This design was run with a modified .lib file in place of the original IHP SG13G2 PDK's. Gate delays, capacitances and power were changed (see the excerpt below), so these are not the results of the original IHP SG13G2. The PDK's .lef, .gds and wire RC files are unchanged.

<file path="config.mk">
export PLATFORM = ihp-sg13g2
export DESIGN_NAME = uo_out_arbiter
export DESIGN_NICKNAME = d
export VERILOG_FILES = /design/src/rtl/uo_out_arbiter.sv
export SDC_FILE = /design/constraint.sdc
export NUM_CORES = 1
export LEC_CHECK = 0
export BUFFER_PORTS_ARGS = -buffer_cell sg13g2_buf_2
export CORE_MARGIN = 20
export CORE_UTILIZATION = 51
export CTS_BUF_LIST = sg13g2_buf_4 sg13g2_buf_8
export CTS_CLUSTER_SIZE = 8
export DETAILED_ROUTE_END_ITERATION = 6
export LIB_FILES = /design/modified/sg13g2_stdcell_typ_1p20V_25C.lib
export PLACE_DENSITY = 0.91
export SYNTH_ARGS = -nofsm -noshare
export SYNTH_HDL_FRONTEND = slang
export SYNTH_SLANG_ARGS = --single-unit
</file>
<file path="constraint.sdc">
create_clock -name clk -period 2 [get_ports clk]
set_input_delay 0.4 -clock clk [delete_from_list [all_inputs] [get_ports clk]]
set_output_delay 0.4 -clock clk [all_outputs]
set_load 0.01 [all_outputs]
</file>
<file path="src/rtl/uo_out_arbiter.sv">
// Round-robin arbiter sharing one registered output byte among NREQ
// requesters. Each granted byte is held on out_data for HOLD cycles.
//
// state  | meaning
// -------+---------------------------------------------------------------
// S_IDLE | busy=0; may grant the next valid requester when ena=1
// S_HOLD | busy=1; hold window running, req_ready all low, timer counts down
module uo_out_arbiter #(
   parameter int NREQ = 4,
   parameter int DW   = 8,
   parameter int HOLD = 2,
   localparam int IDW = (NREQ > 1) ? $clog2(NREQ) : 1
) (
   input  logic               clk,
   input  logic               rst_n,
   input  logic               ena,
   input  logic [NREQ-1:0]    req_valid,
   input  logic [NREQ*DW-1:0] req_data,
   output logic [NREQ-1:0]    req_ready,
   output logic [DW-1:0]      out_data,
   output logic               out_strobe,
   output logic [IDW-1:0]     out_grant_id,
   output logic               busy
);

   localparam int CW = 8;

   typedef enum logic {
      S_IDLE = 1'b0,
      S_HOLD = 1'b1
   } state_t;

   state_t           state_q, state_d;
   logic [CW-1:0]    cnt_q, cnt_d;
   logic [IDW-1:0]   last_grant_q, last_grant_d;
   logic [DW-1:0]    out_data_q, out_data_d;
   logic [IDW-1:0]   grant_id_q, grant_id_d;
   logic             strobe_q, strobe_d;

   logic             found;
   logic [IDW-1:0]   win_idx;
   logic [IDW-1:0]   cur;
   logic             grant_en;
   logic [DW-1:0]    sel_data;

   // Round-robin search starting just after the last granted requester.
   always_comb begin
      found   = 1'b0;
      win_idx = '0;
      cur     = last_grant_q;
      for (int k = 0; k < NREQ; k++) begin
         cur = (cur == IDW'(NREQ - 1)) ? '0 : cur + IDW'(1);
         if (!found && req_valid[cur]) begin
            found   = 1'b1;
            win_idx = cur;
         end
      end
   end

   // Ready goes to the winner only; it never looks at req_data.
   always_comb begin
      grant_en  = (state_q == S_IDLE) && ena && found;
      req_ready = '0;
      if (grant_en) begin
         req_ready[win_idx] = 1'b1;
      end
   end

   // Mux the winning requester's byte.
   always_comb begin
      sel_data = '0;
      for (int i = 0; i < NREQ; i++) begin
         if (win_idx == IDW'(i)) begin
            sel_data = req_data[i*DW +: DW];
         end
      end
   end

   // Next-state, hold timer and output register updates.
   always_comb begin
      state_d      = state_q;
      cnt_d        = cnt_q;
      last_grant_d = last_grant_q;
      out_data_d   = out_data_q;
      grant_id_d   = grant_id_q;
      strobe_d     = 1'b0;
      case (state_q)
         S_IDLE: begin
            if (grant_en) begin
               out_data_d   = sel_data;
               grant_id_d   = win_idx;
               last_grant_d = win_idx;
               strobe_d     = 1'b1;
               cnt_d        = CW'(HOLD - 1);
               // HOLD=1 stays in IDLE so a grant can occur every cycle.
               if (HOLD > 1) begin
                  state_d = S_HOLD;
               end
            end
         end
         S_HOLD: begin
            if (cnt_q <= CW'(1)) begin
               cnt_d   = '0;
               state_d = S_IDLE;
            end else begin
               cnt_d = cnt_q - CW'(1);
            end
         end
         default: begin
            state_d = S_IDLE;
            cnt_d   = '0;
         end
      endcase
   end

   // State and output registers; reset points the pointer at NREQ-1 so
   // requester 0 wins first.
   always_ff @(posedge clk or negedge rst_n) begin
      if (!rst_n) begin
         state_q      <= S_IDLE;
         cnt_q        <= '0;
         last_grant_q <= IDW'(NREQ - 1);
         out_data_q   <= '0;
         grant_id_q   <= '0;
         strobe_q     <= 1'b0;
      end else begin
         state_q      <= state_d;
         cnt_q        <= cnt_d;
         last_grant_q <= last_grant_d;
         out_data_q   <= out_data_d;
         grant_id_q   <= grant_id_d;
         strobe_q     <= strobe_d;
      end
   end

   assign out_data     = out_data_q;
   assign out_strobe   = strobe_q;
   assign out_grant_id = grant_id_q;
   assign busy         = (state_q == S_HOLD);

endmodule

</file>
<file path="ihp-sg13g2_excerpts/config.mk">
# From ihp-sg13g2/config.mk (excerpt)
# The design's config.mk overrides what is set with ?=.
export DONT_USE_CELLS += \
sg13g2_lgcp_1 \
sg13g2_sighold \
sg13g2_slgcp_1 \
sg13g2_dfrbp_2
export IO_PLACER_V ?= Metal2
export IO_PLACER_H ?= Metal3
export MIN_ROUTING_LAYER    ?= Metal2
export MAX_ROUTING_LAYER    ?= Metal5
</file>
<file path="ihp-sg13g2_excerpts/tech.lef">
# From ihp-sg13g2/lef/sg13g2_tech.lef (excerpt)
LAYER Metal1
  TYPE ROUTING ;
  DIRECTION HORIZONTAL ;
  PITCH 0.42 ;
  WIDTH 0.16 ;
END Metal1
LAYER Metal2
  TYPE ROUTING ;
  DIRECTION VERTICAL ;
  PITCH 0.48 ;
  WIDTH 0.20 ;
END Metal2
LAYER Metal3
  TYPE ROUTING ;
  DIRECTION HORIZONTAL ;
  PITCH 0.42 ;
  WIDTH 0.20 ;
END Metal3
LAYER Metal4
  TYPE ROUTING ;
  DIRECTION VERTICAL ;
  PITCH 0.48 ;
  WIDTH 0.20 ;
END Metal4
LAYER Metal5
  TYPE ROUTING ;
  DIRECTION HORIZONTAL ;
  PITCH 0.42 ;
  WIDTH 0.20 ;
END Metal5
# From ihp-sg13g2/lef/sg13g2_stdcell.lef (excerpt)
SITE CoreSite
  CLASS CORE ;
  SIZE 0.48 BY 3.78 ;
END CoreSite
</file>
<file path="ihp-sg13g2_excerpts/setRC.tcl">
# From ihp-sg13g2/setRC.tcl (excerpt)
# kohm/um and pF/um, for estimates until the routed wires are extracted.
set_layer_rc -layer Metal2 -resistance 2.53519E-03 -capacitance 1.69121E-04
set_layer_rc -layer Metal3 -resistance 1.54329E-03 -capacitance 1.82832E-04
set_layer_rc -layer Metal4 -resistance 6.31424E-04 -capacitance 1.66454E-04
set_layer_rc -layer Metal5 -resistance 6.84051E-04 -capacitance 8.57431E-05
set_wire_rc -signal -resistance 2.07259E-03 -capacitance 1.73072E-04
set_wire_rc -clock -resistance 2.48603E-03 -capacitance 1.44812E-04
</file>
<file path="ihp-sg13g2_excerpts/modified/cells.lib">
/* Modified .lib (not the original IHP SG13G2 values) */
/* An excerpt, not the whole library; the values are the modified ones that the flow read. Cells:
   for some kinds of gate, the type with the most total area after synthesis of run 1. It also
   covers part of the worst setup path after layout of run 1. Some of that path's arcs have their
   delay table, with only the index points near the path's slews and loads. Where several tables fit
   an arc's edges, the slowest sets its delay; tables that set no delay on this path are left out.
   The other tables are samples, cut to their first index points. Everything else is left out. */
/* /design/modified/sg13g2_stdcell_typ_1p20V_25C.lib (modified) */
library (sg13g2_stdcell_typ_1p20V_25C) {
  delay_model : table_lookup;
  capacitive_load_unit (1,pf);
  leakage_power_unit : "1pW";
  time_unit : "1ns";
  voltage_unit : "1V";
  nom_voltage : 1.2;
  power_lut_template (POWER_7x7ds1) {
    variable_1 : input_transition_time;
    variable_2 : total_output_net_capacitance;
  }
  lu_table_template (TIMING_DELAY_7x7ds1) {
    variable_1 : input_net_transition;
    variable_2 : total_output_net_capacitance;
  }
  power_lut_template (passive_POWER_7x1ds1) {
    variable_1 : input_transition_time;
  }
  cell (sg13g2_a21oi_1) {
    area : 9.072;
    cell_leakage_power : 82.4234;
    pin (Y) {
      direction : "output";
      function : "!((A1*A2)+B1)";
    }
    pin (A1) {
      direction : "input";
      capacitance : 0.00334545;
    }
    pin (A2) {
      direction : "input";
      capacitance : 0.00338493;
    }
    pin (B1) {
      direction : "input";
      capacitance : 0.0031949;
    }
  }
  cell (sg13g2_a221oi_1) {
    area : 14.5152;
    pin (Y) {
      direction : "output";
      function : "!((A1*A2)+(B1*B2)+C1)";
      timing () {
        related_pin : "A2";
        timing_sense : negative_unate;
        timing_type : combinational;
        when : "(A1 * B1 * !B2 * !C1)";
        cell_rise (TIMING_DELAY_7x7ds1) {
          index_1 ("0.0186, 0.0966");
          index_2 ("0.001, 0.0234, 0.039");
          values ( \
            "0.219449, 0.588816, 0.842692", \
            "0.275443, 0.647136, 0.901394" \
          );
        }
      }
    }
    pin (A1) {
      direction : "input";
      capacitance : 0.00329287;
    }
    pin (A2) {
      direction : "input";
      capacitance : 0.00333274;
    }
    pin (B1) {
      direction : "input";
      capacitance : 0.00324623;
    }
    pin (B2) {
      direction : "input";
      capacitance : 0.00335285;
    }
    pin (C1) {
      direction : "input";
      capacitance : 0.00317005;
    }
  }
  cell (sg13g2_and2_1) {
    area : 9.072;
    cell_leakage_power : 60.5484;
    pin (X) {
      direction : "output";
      function : "(A*B)";
      timing () {
        related_pin : "A";
        timing_sense : positive_unate;
        timing_type : combinational;
        cell_rise (TIMING_DELAY_7x7ds1) {
          index_1 ("0.0186, 0.0966, 0.174");
          index_2 ("0.001, 0.0234");
          values ( \
            "0.0676235, 0.137784", \
            "0.100457, 0.17161", \
            "0.122003, 0.193999" \
          );
        }
      }
    }
    pin (A) {
      direction : "input";
      capacitance : 0.00282224;
    }
    pin (B) {
      direction : "input";
      capacitance : 0.00281509;
    }
  }
  cell (sg13g2_buf_2) {
    area : 9.072;
    pin (X) {
      direction : "output";
      function : "A";
      timing () {
        related_pin : "A";
        timing_sense : positive_unate;
        timing_type : combinational;
        cell_rise (TIMING_DELAY_7x7ds1) {
          index_1 ("0.0186, 0.0966, 0.174, 0.3294");
          index_2 ("0.001, 0.0468");
          values ( \
            "0.0549469, 0.123678", \
            "0.0916382, 0.161429", \
            "0.115378, 0.18662", \
            "0.149736, 0.225123" \
          );
        }
      }
    }
    pin (A) {
      direction : "input";
      capacitance : 0.00259307;
    }
  }
  cell (sg13g2_buf_8) {
    area : 23.5872;
    cell_leakage_power : 533.371;
    pin (X) {
      direction : "output";
      function : "A";
    }
    pin (A) {
      direction : "input";
      capacitance : 0.00848012;
    }
  }
  cell (sg13g2_dfrbpq_1) {
    area : 48.9888;
    cell_leakage_power : 204.206;
    pin (Q) {
      direction : "output";
      function : "IQ";
      timing () {
        related_pin : "CLK";
        timing_sense : non_unate;
        timing_type : rising_edge;
        cell_rise (TIMING_DELAY_7x7ds1) {
          index_1 ("0.0186, 0.0966");
          index_2 ("0.001, 0.0234");
          values ( \
            "0.236031, 0.33455", \
            "0.292763, 0.39215" \
          );
        }
      }
    }
    pin (CLK) {
      direction : "input";
      capacitance : 0.00240962;
      internal_power () {
        rise_power (passive_POWER_7x1ds1) {
          index_1 ("0.0186, 0.0966");
          values ( \
            "0.0118201, 0.0114067" \
          );
        }
      }
    }
    pin (D) {
      direction : "input";
      capacitance : 0.00123507;
    }
    pin (RESET_B) {
      direction : "input";
      capacitance : 0.00442539;
    }
    ff (IQ,IQN) {
      clear : "RESET_B'";
      clocked_on : "CLK";
      next_state : "D";
    }
  }
  cell (sg13g2_inv_1) {
    area : 5.4432;
    cell_leakage_power : 39.062;
    pin (Y) {
      direction : "output";
      function : "!(A)";
    }
    pin (A) {
      direction : "input";
      capacitance : 0.00387106;
    }
  }
  cell (sg13g2_inv_2) {
    area : 7.2576;
    pin (Y) {
      direction : "output";
      function : "!(A)";
      timing () {
        related_pin : "A";
        timing_sense : negative_unate;
        timing_type : combinational;
        cell_fall (TIMING_DELAY_7x7ds1) {
          index_1 ("0.0186, 0.0966");
          index_2 ("0.001, 0.0468");
          values ( \
            "0.0200712, 0.0831336", \
            "0.039693, 0.136009" \
          );
        }
      }
    }
    pin (A) {
      direction : "input";
      capacitance : 0.00766109;
    }
  }
  cell (sg13g2_mux4_1) {
    area : 38.1024;
    cell_leakage_power : 390.579;
    pin (X) {
      direction : "output";
      function : "(A0*(!S0*!S1))+(A1*(S0*!S1))+(A2*(!S0*S1))+(A3*(S0*S1))";
      timing () {
        related_pin : "A0";
        timing_sense : positive_unate;
        timing_type : combinational;
        cell_rise (TIMING_DELAY_7x7ds1) {
          index_1 ("0.0186, 0.0966");
          index_2 ("0.001, 0.0234");
          values ( \
            "0.182866, 0.288843", \
            "0.226693, 0.33285" \
          );
        }
      }
      internal_power () {
        related_pin : "S1";
        rise_power (POWER_7x7ds1) {
          index_1 ("0.0186, 0.0966");
          index_2 ("0.001, 0.0234, 0.039");
          values ( \
            "0.0102623, 0.0106752, 0.0107383", \
            "0.0106672, 0.0111673, 0.0112002" \
          );
        }
      }
    }
    pin (A0) {
      direction : "input";
      capacitance : 0.00345018;
    }
    pin (A1) {
      direction : "input";
      capacitance : 0.00342208;
    }
    pin (A2) {
      direction : "input";
      capacitance : 0.0034485;
    }
    pin (A3) {
      direction : "input";
      capacitance : 0.00352508;
    }
    pin (S0) {
      direction : "input";
      capacitance : 0.0102285;
    }
    pin (S1) {
      direction : "input";
      capacitance : 0.00622238;
    }
  }
  cell (sg13g2_nand2_1) {
    area : 7.2576;
    cell_leakage_power : 32.4982;
    pin (Y) {
      direction : "output";
      function : "!(A*B)";
      timing () {
        related_pin : "A";
        timing_sense : negative_unate;
        timing_type : combinational;
        cell_rise (TIMING_DELAY_7x7ds1) {
          index_1 ("0.0186, 0.0966, 0.174");
          index_2 ("0.001, 0.0234, 0.039");
          values ( \
            "0.0381662, 0.145925, 0.218561", \
            "0.0734254, 0.217582, 0.292809", \
            "0.0910212, 0.274357, 0.358569" \
          );
        }
      }
    }
    pin (A) {
      direction : "input";
      capacitance : 0.00354969;
    }
    pin (B) {
      direction : "input";
      capacitance : 0.00366309;
    }
  }
  cell (sg13g2_nor3_1) {
    area : 9.072;
    cell_leakage_power : 59.903;
    pin (Y) {
      direction : "output";
      function : "!(A+B+C)";
    }
    pin (A) {
      direction : "input";
      capacitance : 0.00304109;
    }
    pin (B) {
      direction : "input";
      capacitance : 0.00305248;
    }
    pin (C) {
      direction : "input";
      capacitance : 0.00292775;
    }
  }
  cell (sg13g2_nor3_2) {
    area : 16.3296;
    pin (Y) {
      direction : "output";
      function : "!(A+B+C)";
      timing () {
        related_pin : "B";
        timing_sense : negative_unate;
        timing_type : combinational;
        cell_rise (TIMING_DELAY_7x7ds1) {
          index_1 ("0.0186, 0.0966");
          index_2 ("0.001, 0.0468");
          values ( \
            "0.0931644, 0.387929", \
            "0.128511, 0.429823" \
          );
        }
      }
    }
    pin (A) {
      direction : "input";
      capacitance : 0.00581729;
    }
    pin (B) {
      direction : "input";
      capacitance : 0.00580932;
    }
    pin (C) {
      direction : "input";
      capacitance : 0.00562757;
    }
  }
  cell (sg13g2_o21ai_1) {
    area : 9.072;
    cell_leakage_power : 81.0496;
    pin (Y) {
      direction : "output";
      function : "!((A1+A2)*B1)";
      timing () {
        related_pin : "A1";
        timing_sense : negative_unate;
        timing_type : combinational;
        cell_rise (TIMING_DELAY_7x7ds1) {
          index_1 ("0.0186, 0.0966, 0.174");
          index_2 ("0.001, 0.0234, 0.039");
          values ( \
            "0.0808782, 0.270589, 0.400491", \
            "0.115371, 0.309799, 0.440043", \
            "0.1378, 0.343356, 0.474077" \
          );
        }
      }
      internal_power () {
        related_pin : "B1";
        rise_power (POWER_7x7ds1) {
          index_1 ("0.0186, 0.0966");
          index_2 ("0.001, 0.0234");
          values ( \
            "0.001519, 0.00197964", \
            "0.00138144, 0.00176794" \
          );
        }
      }
    }
    pin (A1) {
      direction : "input";
      capacitance : 0.0034727;
    }
    pin (A2) {
      direction : "input";
      capacitance : 0.00344082;
    }
    pin (B1) {
      direction : "input";
      capacitance : 0.00330592;
    }
  }
  cell (sg13g2_or2_1) {
    area : 9.072;
    cell_leakage_power : 91.916;
    pin (X) {
      direction : "output";
      function : "(A+B)";
      timing () {
        related_pin : "A";
        timing_sense : positive_unate;
        timing_type : combinational;
        cell_fall (TIMING_DELAY_7x7ds1) {
          index_1 ("0.0186, 0.0966");
          index_2 ("0.001, 0.0234");
          values ( \
            "0.161347, 0.273834", \
            "0.212433, 0.326351" \
          );
        }
      }
    }
    pin (A) {
      direction : "input";
      capacitance : 0.00313531;
    }
    pin (B) {
      direction : "input";
      capacitance : 0.00291734;
    }
  }
}
</file>
Results with the modified .lib:
Cells and area after synthesis of run 1, for the excerpt's cell types
{"lib_cell": "dfrbpq_1", "n": 22, "area_um2": 1077.8}
{"lib_cell": "mux4_1", "n": 8, "area_um2": 304.8}
{"lib_cell": "o21ai_1", "n": 14, "area_um2": 127.0}
{"lib_cell": "nor3_1", "n": 8, "area_um2": 72.6}
{"lib_cell": "a21oi_1", "n": 7, "area_um2": 63.5}
{"lib_cell": "buf_8", "n": 2, "area_um2": 47.2}
{"lib_cell": "nand2_1", "n": 6, "area_um2": 43.5}
{"lib_cell": "inv_1", "n": 7, "area_um2": 38.1}
{"lib_cell": "or2_1", "n": 4, "area_um2": 36.3}
{"lib_cell": "and2_1", "n": 2, "area_um2": 18.1}
{"lib_cell": "buf_2", "n": 2, "area_um2": 18.1}
{"lib_cell": "a221oi_1", "n": 1, "area_um2": 14.5}
{"lib_cell": "inv_2", "n": 1, "area_um2": 7.3}
{"lib_cell": "other types (10)", "n": 31, "area_um2": 384.7}
{"lib_cell": "total", "n": 115, "area_um2": 2253.5}

Worst setup path after layout of run 1, arc by arc
Extracted parasitics: loads include the wires, and delays are computed at the effective capacitance, not at the whole load.
{"block": "layout_launch", "path_type": "input -> output", "input_arrival_ns": 0.4000}
{"lib_cell": "buf_4", "pins": "A -> X", "edge_in_out": "fall -> fall", "wire_delay_in_ns": 0.0001, "input_transition_ns": 0.0001, "fanout": 5, "load_pF": 0.0250, "arc_delay_ns": 0.0686}
{"lib_cell": "or2_1", "pins": "A -> X", "edge_in_out": "fall -> fall", "wire_delay_in_ns": 0.0003, "input_transition_ns": 0.0315, "fanout": 2, "load_pF": 0.0082, "arc_delay_ns": 0.2058}
{"lib_cell": "a221oi_1", "pins": "A2 -> Y", "edge_in_out": "fall -> rise", "wire_delay_in_ns": 0.0001, "input_transition_ns": 0.0723, "fanout": 1, "load_pF": 0.0077, "arc_delay_ns": 0.3689}
{"lib_cell": "buf_2", "pins": "A -> X", "edge_in_out": "rise -> rise", "wire_delay_in_ns": 0.0001, "input_transition_ns": 0.3040, "fanout": 4, "load_pF": 0.0292, "arc_delay_ns": 0.1900}
{"lib_cell": "inv_2", "pins": "A -> Y", "edge_in_out": "rise -> fall", "wire_delay_in_ns": 0.0002, "input_transition_ns": 0.0741, "fanout": 2, "load_pF": 0.0141, "arc_delay_ns": 0.0588}
{"lib_cell": "nor3_2", "pins": "B -> Y", "edge_in_out": "fall -> rise", "wire_delay_in_ns": 0.0001, "input_transition_ns": 0.0418, "fanout": 1, "load_pF": 0.0076, "arc_delay_ns": 0.1466}
{"lib_cell": "buf_2", "pins": "A -> X", "edge_in_out": "rise -> rise", "wire_delay_in_ns": 0.0001, "input_transition_ns": 0.1413, "fanout": 1, "load_pF": 0.0151, "arc_delay_ns": 0.1270}
{"block": "layout_path_end", "t_arrival_ns": 1.5668, "required_time_ns": 1.6000, "path_slack_ns": 0.0332}

Results with the modified .lib:
==> results of run 1 <==
==> per-layer routing <==
metal / routed length [um] / up-vias / share of wire, % / GRT usage (%)
Metal5: 0 / - / 0 / 0
Metal4: 175 / 0 / 3.2 / 0.175
Metal3: 2170 / 36 / 40 / 9.64
Metal2: 3050 / 507 / 57 / 18.8
Metal1: - / 591 / - / -
==> stage by stage <==
step	setup TNS (ns)	hold WS, ns	setup slack, ns	total power, mW
after floorplan	0	0.388	0.102	1.60
after global placement	0	0.419	0.0979	1.81
after detailed placement	-0.0742	0.436	-0.0376	1.86
after CTS	0	0.429	0.0157	2.10
after global routing	-0.0314	0.416	-0.0307	2.27
final	0	0.438	0.0331	2.16
==> final timing paths <==
| path | start | slack (ns) | end |
|---|---|---|---|
| max | req_valid[3] | 0.03 | req_ready[0] |
| min | rst_n | 0.44 | cnt_q[4] |
| max reg2reg | last_grant_q[0] | 0.18 | out_data[7] |
| min reg2reg | cnt_q[7] | 0.45 | cnt_q[7] |
| max in group asynchronous | rst_n | 1.10 | cnt_q[0] |
| min in group clk | cnt_q[7] | 0.45 | cnt_q[7] |
==> cell usage in the layout, fill, tap and decap left out, types with 2 or more instances in the layout <==
master / Yosys / layout
a21oi_1: 7 / 7
and2_1: 2 / 2
buf_1: 0 / 15
buf_2: 2 / 54
buf_4: 0 / 9
dfrbpq_1: 22 / 21
inv_1: 7 / 6
inv_2: 1 / 2
mux2_1: 10 / 10
mux4_1: 8 / 8
nand2_1: 6 / 5
nand2b_1: 4 / 4
nand3_1: 2 / 2
nor2_1: 7 / 5
nor2_2: 1 / 3
nor2b_1: 2 / 2
nor3_1: 8 / 7
o21ai_1: 14 / 14
or2_1: 4 / 4
or2_2: 2 / 2
==> sequential cells by signal, indices dropped and copies added (netlist names) <==
signal	count
last_grant_q	2
out_strobe	1
out_grant_id	2
cnt_q	8
busy	1
out_data	8
==> final cells by class <==
| class | count | share of cell area, % |
|---|---|---|
| multi-input cells | 81 | 36.0 |
| clock buffers | 7 | 3.38 |
| flip-flops and latches | 22 | 35.9 |
| repair buffers | 73 | 23.2 |
| inverters | 8 | 1.57 |
==> worst max-delay path, delay by kind of cell <==
kind | cells | cell delay, ns
AND/OR/NAND/NOR | 2 | 0.36
buffers and inverters | 4 | 0.45
AO/OA/AOI/OAI | 1 | 0.37
==> logic make-up after synthesis <==
family,count (synthesis),synth area share [%]
and+or+nand+nor,40,16.0
muxes,18,21.6
AOI/OAI and AO/OA,23,9.66
buffers and inverters,12,4.91
DFF,22,47.8
==> power by group <==
| part | switching [mW] | internal (mW) | total (mW) |
|---|---|---|---|
| combinational | 0.379 | 0.560 | 0.939 |
| clock | 0.0902 | 0.148 | 0.238 |
| sequential | 0.0879 | 0.898 | 0.985 |
==> what timing repair did <==
| item | in CTS | in global routing |
|---|---|---|
| setup buffers | 0 | 4 |
| hold endpoints to repair | 0 | 0 |
| resized for setup | 0 | 9 |
| setup endpoints to repair | 1 | 4 |
| cloned | 0 | 0 |
| pin swaps | 1 | 2 |
==> results.md, run 1 <==
- Status: complete, no violations
- Antenna violations before repair: 0
- Die height: 106 um
- Vias in the first global route: 1148
- Tap cells: 0
- Number of detailed-route iterations in the first pass: 4
- NumNets Final: 230
- Util after Layout: 75.1%
- Power Dens Cells: 719 nW/um^2
- Antenna cells: 0
- Synth area leaders: dfrbpq_1 (48%), mux4_1 (14%), mux2_1 (8.1%)
- Flops & latches, synth: 22
- Die width: 106 um
- DRT Wirelength: 5.40 mm
- Synthesized instance count: 115
- Number of port buffers: 54
- CTS Root Cell: buf_4
- Worst-Skew Late Latency: 0.18 ns
- Arrival time worst endpoint: 1.57 ns
- Dominant cell type by area after synthesis: dfrbpq_1
- Clk sinks: 22
- Post-placement cell area: 2810 um^2
- Maximum fanout along the worst path: 5
- Synth top cells by count: dfrbpq_1 (22), o21ai_1 (14), mux2_1 (10), mux4_1 (8), nor3_1 (8)
- Finished Layout Cells: 191
- Startpoint Class: input port
- Post-route minimum period: 1.97 ns
- Slew Limit Fails: 0
- Starting Density: 56.3%
- Max-cap viol count: 0
- Vias/cell: 5.94
- Ys Warns: 1
- Fmax: 508 MHz
- Pleak: 58.8 nW
- Largest net degree at the start of global routing: 9
- Crit path cell chain: buf_4 > or2_1 > a221oi_1 > buf_2 > inv_2 > nor3_2 > buf_2
- Post-synth top area share: 47.8%
- I/O Pins: 55
- VDD IR max: 5250 uV
- Top_reg_cell synth: dfrbpq_1
- Wire per inst: 28.3 um
- Setup violators final: 0
- Worst EP required: 1.60 ns
- CTS tree: done
- Worst path most repeated cell: buf_2
- Hold Vio Cnt, Final: 0
- Multi-input logic area: 1080 um^2
- Post-synth net total: 154
- GPL Wtd Cong: 0.641
- Share of post-route cells with drive strength above 1: 39.8%
- First-pass GRT wire length: 8.12 mm
- Clock skew: 0.00523 ns
- Longest Clk Path Bufs: 2
- Dpl cells: 180
- Hold buffers post-CTS: 0
- Most numerous cell in the Yosys netlist: dfrbpq_1
- Area Overhead vs Synth: 33.5%
- FF-to-FF path depth: 7
- Slew headroom: 86.6%
- Row count: 16
- Design area: 3010 um^2
- All-Layer GR Usage: 6.85%
- Fin crit share: 98.3%
- Reg area: 1080 um^2
- Initial detailed-routing violation count: 147
- CP max stage delay: 0.37 ns
- Htree depth: 2
- Routed vias: 1134
- DRC: 0
- CP max stage cell: a221oi_1
- Global route overflow: 0
- Post-Syn Area: 2250 um^2
- Worst-margin pin slew: 0.337 ns
- Placeable Area: 4010 um^2
- Sequential fraction of the synthesis area: 47.8%
- Crit. End Element: output pin
- Fillers: 174
- DP Wirelength: 4.42 mm
- Worst-path clk slew: 0.04 ns
- CTS Buf Count: 5
- Hold WC Path Type: input port to async pin
- Syn_area_per_cell: 19.6 um^2
- Type of the worst setup path: input port to output pin
- Pins over their fanout limit: 0
- Synth cell types: 23
- Die ar.: 11300 um^2
- Antenna-violating nets left: 0
(Power assumes the default switching activity.)
==> run 2, diff against run 1 <==
- ABC_AREA: default -> 0
- CELL_PAD_IN_SITES_DETAIL_PLACEMENT: default -> 0
- CELL_PAD_IN_SITES_GLOBAL_PLACEMENT: default -> 1
- CORE_UTILIZATION: 51 -> 40
Results with the modified .lib:
==> results.md, run 2 (same netlist as run 1, synthesis figures left out) <==
- Most frequent cells in the layout: buf_2 (57), dfrbpq_1 (21), o21ai_1 (14), buf_1 (12), mux2_1 (10)
- Global route overflow: 0
- DRT Wirelength: 5.16 mm
- Crit. End Element: output pin
- Slew headroom: 87.4%
- Number of port buffers: 54
- CTS Root Cell: buf_4
- Critical R2R Launch: last_grant_q[1]
- Antenna-violating nets left: 0
- Pleak: 120 nW
- Antenna violations before repair: 0
- Clock skew: 0.00295 ns
- Startpoint Class: input port
- Row count: 19
- Arrival time worst endpoint: 1.48 ns
- Wire per inst: 27.3 um
- DRC: 0
- R2R Setup Slk: 0.21 ns
- Die width: 115 um
- Vias/cell: 5.85
- All-Layer GR Usage: 5.57%
- Worst-Skew Late Latency: 0.18 ns
- Max-cap viol count: 0
- Worst path most repeated cell: buf_2
- Pins over their fanout limit: 0
- Worst-margin pin slew: 0.315 ns
- Fin crit share: 94.2%
- CTS Buf Count: 5
- Worst-path clk slew: 0.04 ns
- Routed vias: 1105
- Reg2Reg Capture Point: out_data[7]
- Placeable Area: 5380 um^2
- Tap cells: 0
- NumNets Final: 228
- Metal4 WL: 104 um
- Setup crit start: req_valid[1]
- Util after Layout: 54.7%
- I/O Pins: 55
- Hold buffers post-CTS: 0
- Hold WC Path Type: flip-flop to flip-flop
- Hold Vio Cnt, Final: 0
- Finished Layout Cells: 189
- CP max stage delay: 0.29 ns
- Type of the worst setup path: input port to output pin
- Share of post-route cells with drive strength above 1: 38.6%
- WHS Endpoint: cnt_q[7]
- Longest Clk Path Bufs: 2
- Number of detailed-route iterations in the first pass: 4
- Antenna cells: 0
- Status: complete, no violations
- Area Overhead vs Synth: 30.4%
- Total negative slack: 0 ns
- Hold depth: 2
- Crit path cell chain: buf_2 > or2_1 > a221oi_1 > buf_2 > buf_4 > buf_8 > nor2_1 > buf_2
- Clk sinks: 22
- Starting Density: 41.9%
- Worst EP required: 1.60 ns
- GPL Wtd Cong: 0.582
- FF-to-FF path depth: 7
- Die height: 115 um
- Largest net degree at the start of global routing: 9
- Slew Limit Fails: 0
- DP Wirelength: 4.30 mm
- Vias in the first global route: 1153
- Fmax: 531 MHz
- VDD IR max: 6980 uV
- RSZ-0062 raised after global routing: false
- Die ar.: 13200 um^2
- Metal3 wire length: 2.22 mm
- Setup violators final: 0
- Hold Startpoint: cnt_q[7]
- Htree depth: 2
- Post-route minimum period: 1.88 ns
- Commonest non-fill, non-tap cell in the layout: buf_2
- Initial detailed-routing violation count: 61
- Maximum fanout along the worst path: 8
- Dpl cells: 179
- CTS tree: done
- Metal2 WL: 2.83 mm
- Power Dens Cells: 716 nW/um^2
- CP max stage cell: a221oi_1
- First-pass GRT wire length: 7.73 mm
[run 2: repair_timing]
action                     CTS  global route
pin swaps                    0             1
setup endpoints to repair    1             4
resized for setup            0             2
hold endpoints to repair     0             0
setup buffers                1             2
[run 2: per-layer routing]
metal	global-route usage, %	share of wire, %	vias up
Metal5	0	0	-
Metal1	-	-	585
Metal2	14.1	55	496
Metal3	8.68	43	24
Metal4	0.186	2.0	0
[run 2: power by group]
part | total [mW] | internal, mW | switching [mW]
registers | 0.989 | 0.898 | 0.0913
clock network | 0.236 | 0.148 | 0.0877
logic | 0.879 | 0.528 | 0.351
[run 2: per-stage QoR]
step	cell area, um^2	hold slack (ns)	power [mW]	worst slack, ns
2_1_floorplan	2250	0.388	1.60	0.102
3_3_place_gp	2800	0.424	1.82	0.0937
3_5_place_dp	2800	0.426	1.85	0.00745
4_1_cts	2910	0.441	2.10	0.0453
5_1_grt	2940	0.458	2.21	0.00454
6_report	2940	0.445	2.10	0.117
[run 2: critical path: cells and delay by family]
family / cells / cell delay, ns
buffers and inverters: 5 / 0.51
AND/OR/NAND/NOR: 2 / 0.29
AO/OA/AOI/OAI: 1 / 0.29
[run 2: cell type report]
cell class / count / area [um^2]
fillers: 292 / 2440
flip-flops and latches: 22 / 1080
multi-input cells: 81 / 1070
repair buffers: 71 / 642
clock buffers: 7 / 102
inverters: 8 / 45.4
[run 2: how the worst max path moves through the flow]
stage                   endpoint
finish              req_ready[3]
global route        req_ready[2]
CTS                 req_ready[0]
detailed placement   out_data[6]
global placement     out_data[6]
floorplan           req_ready[2]
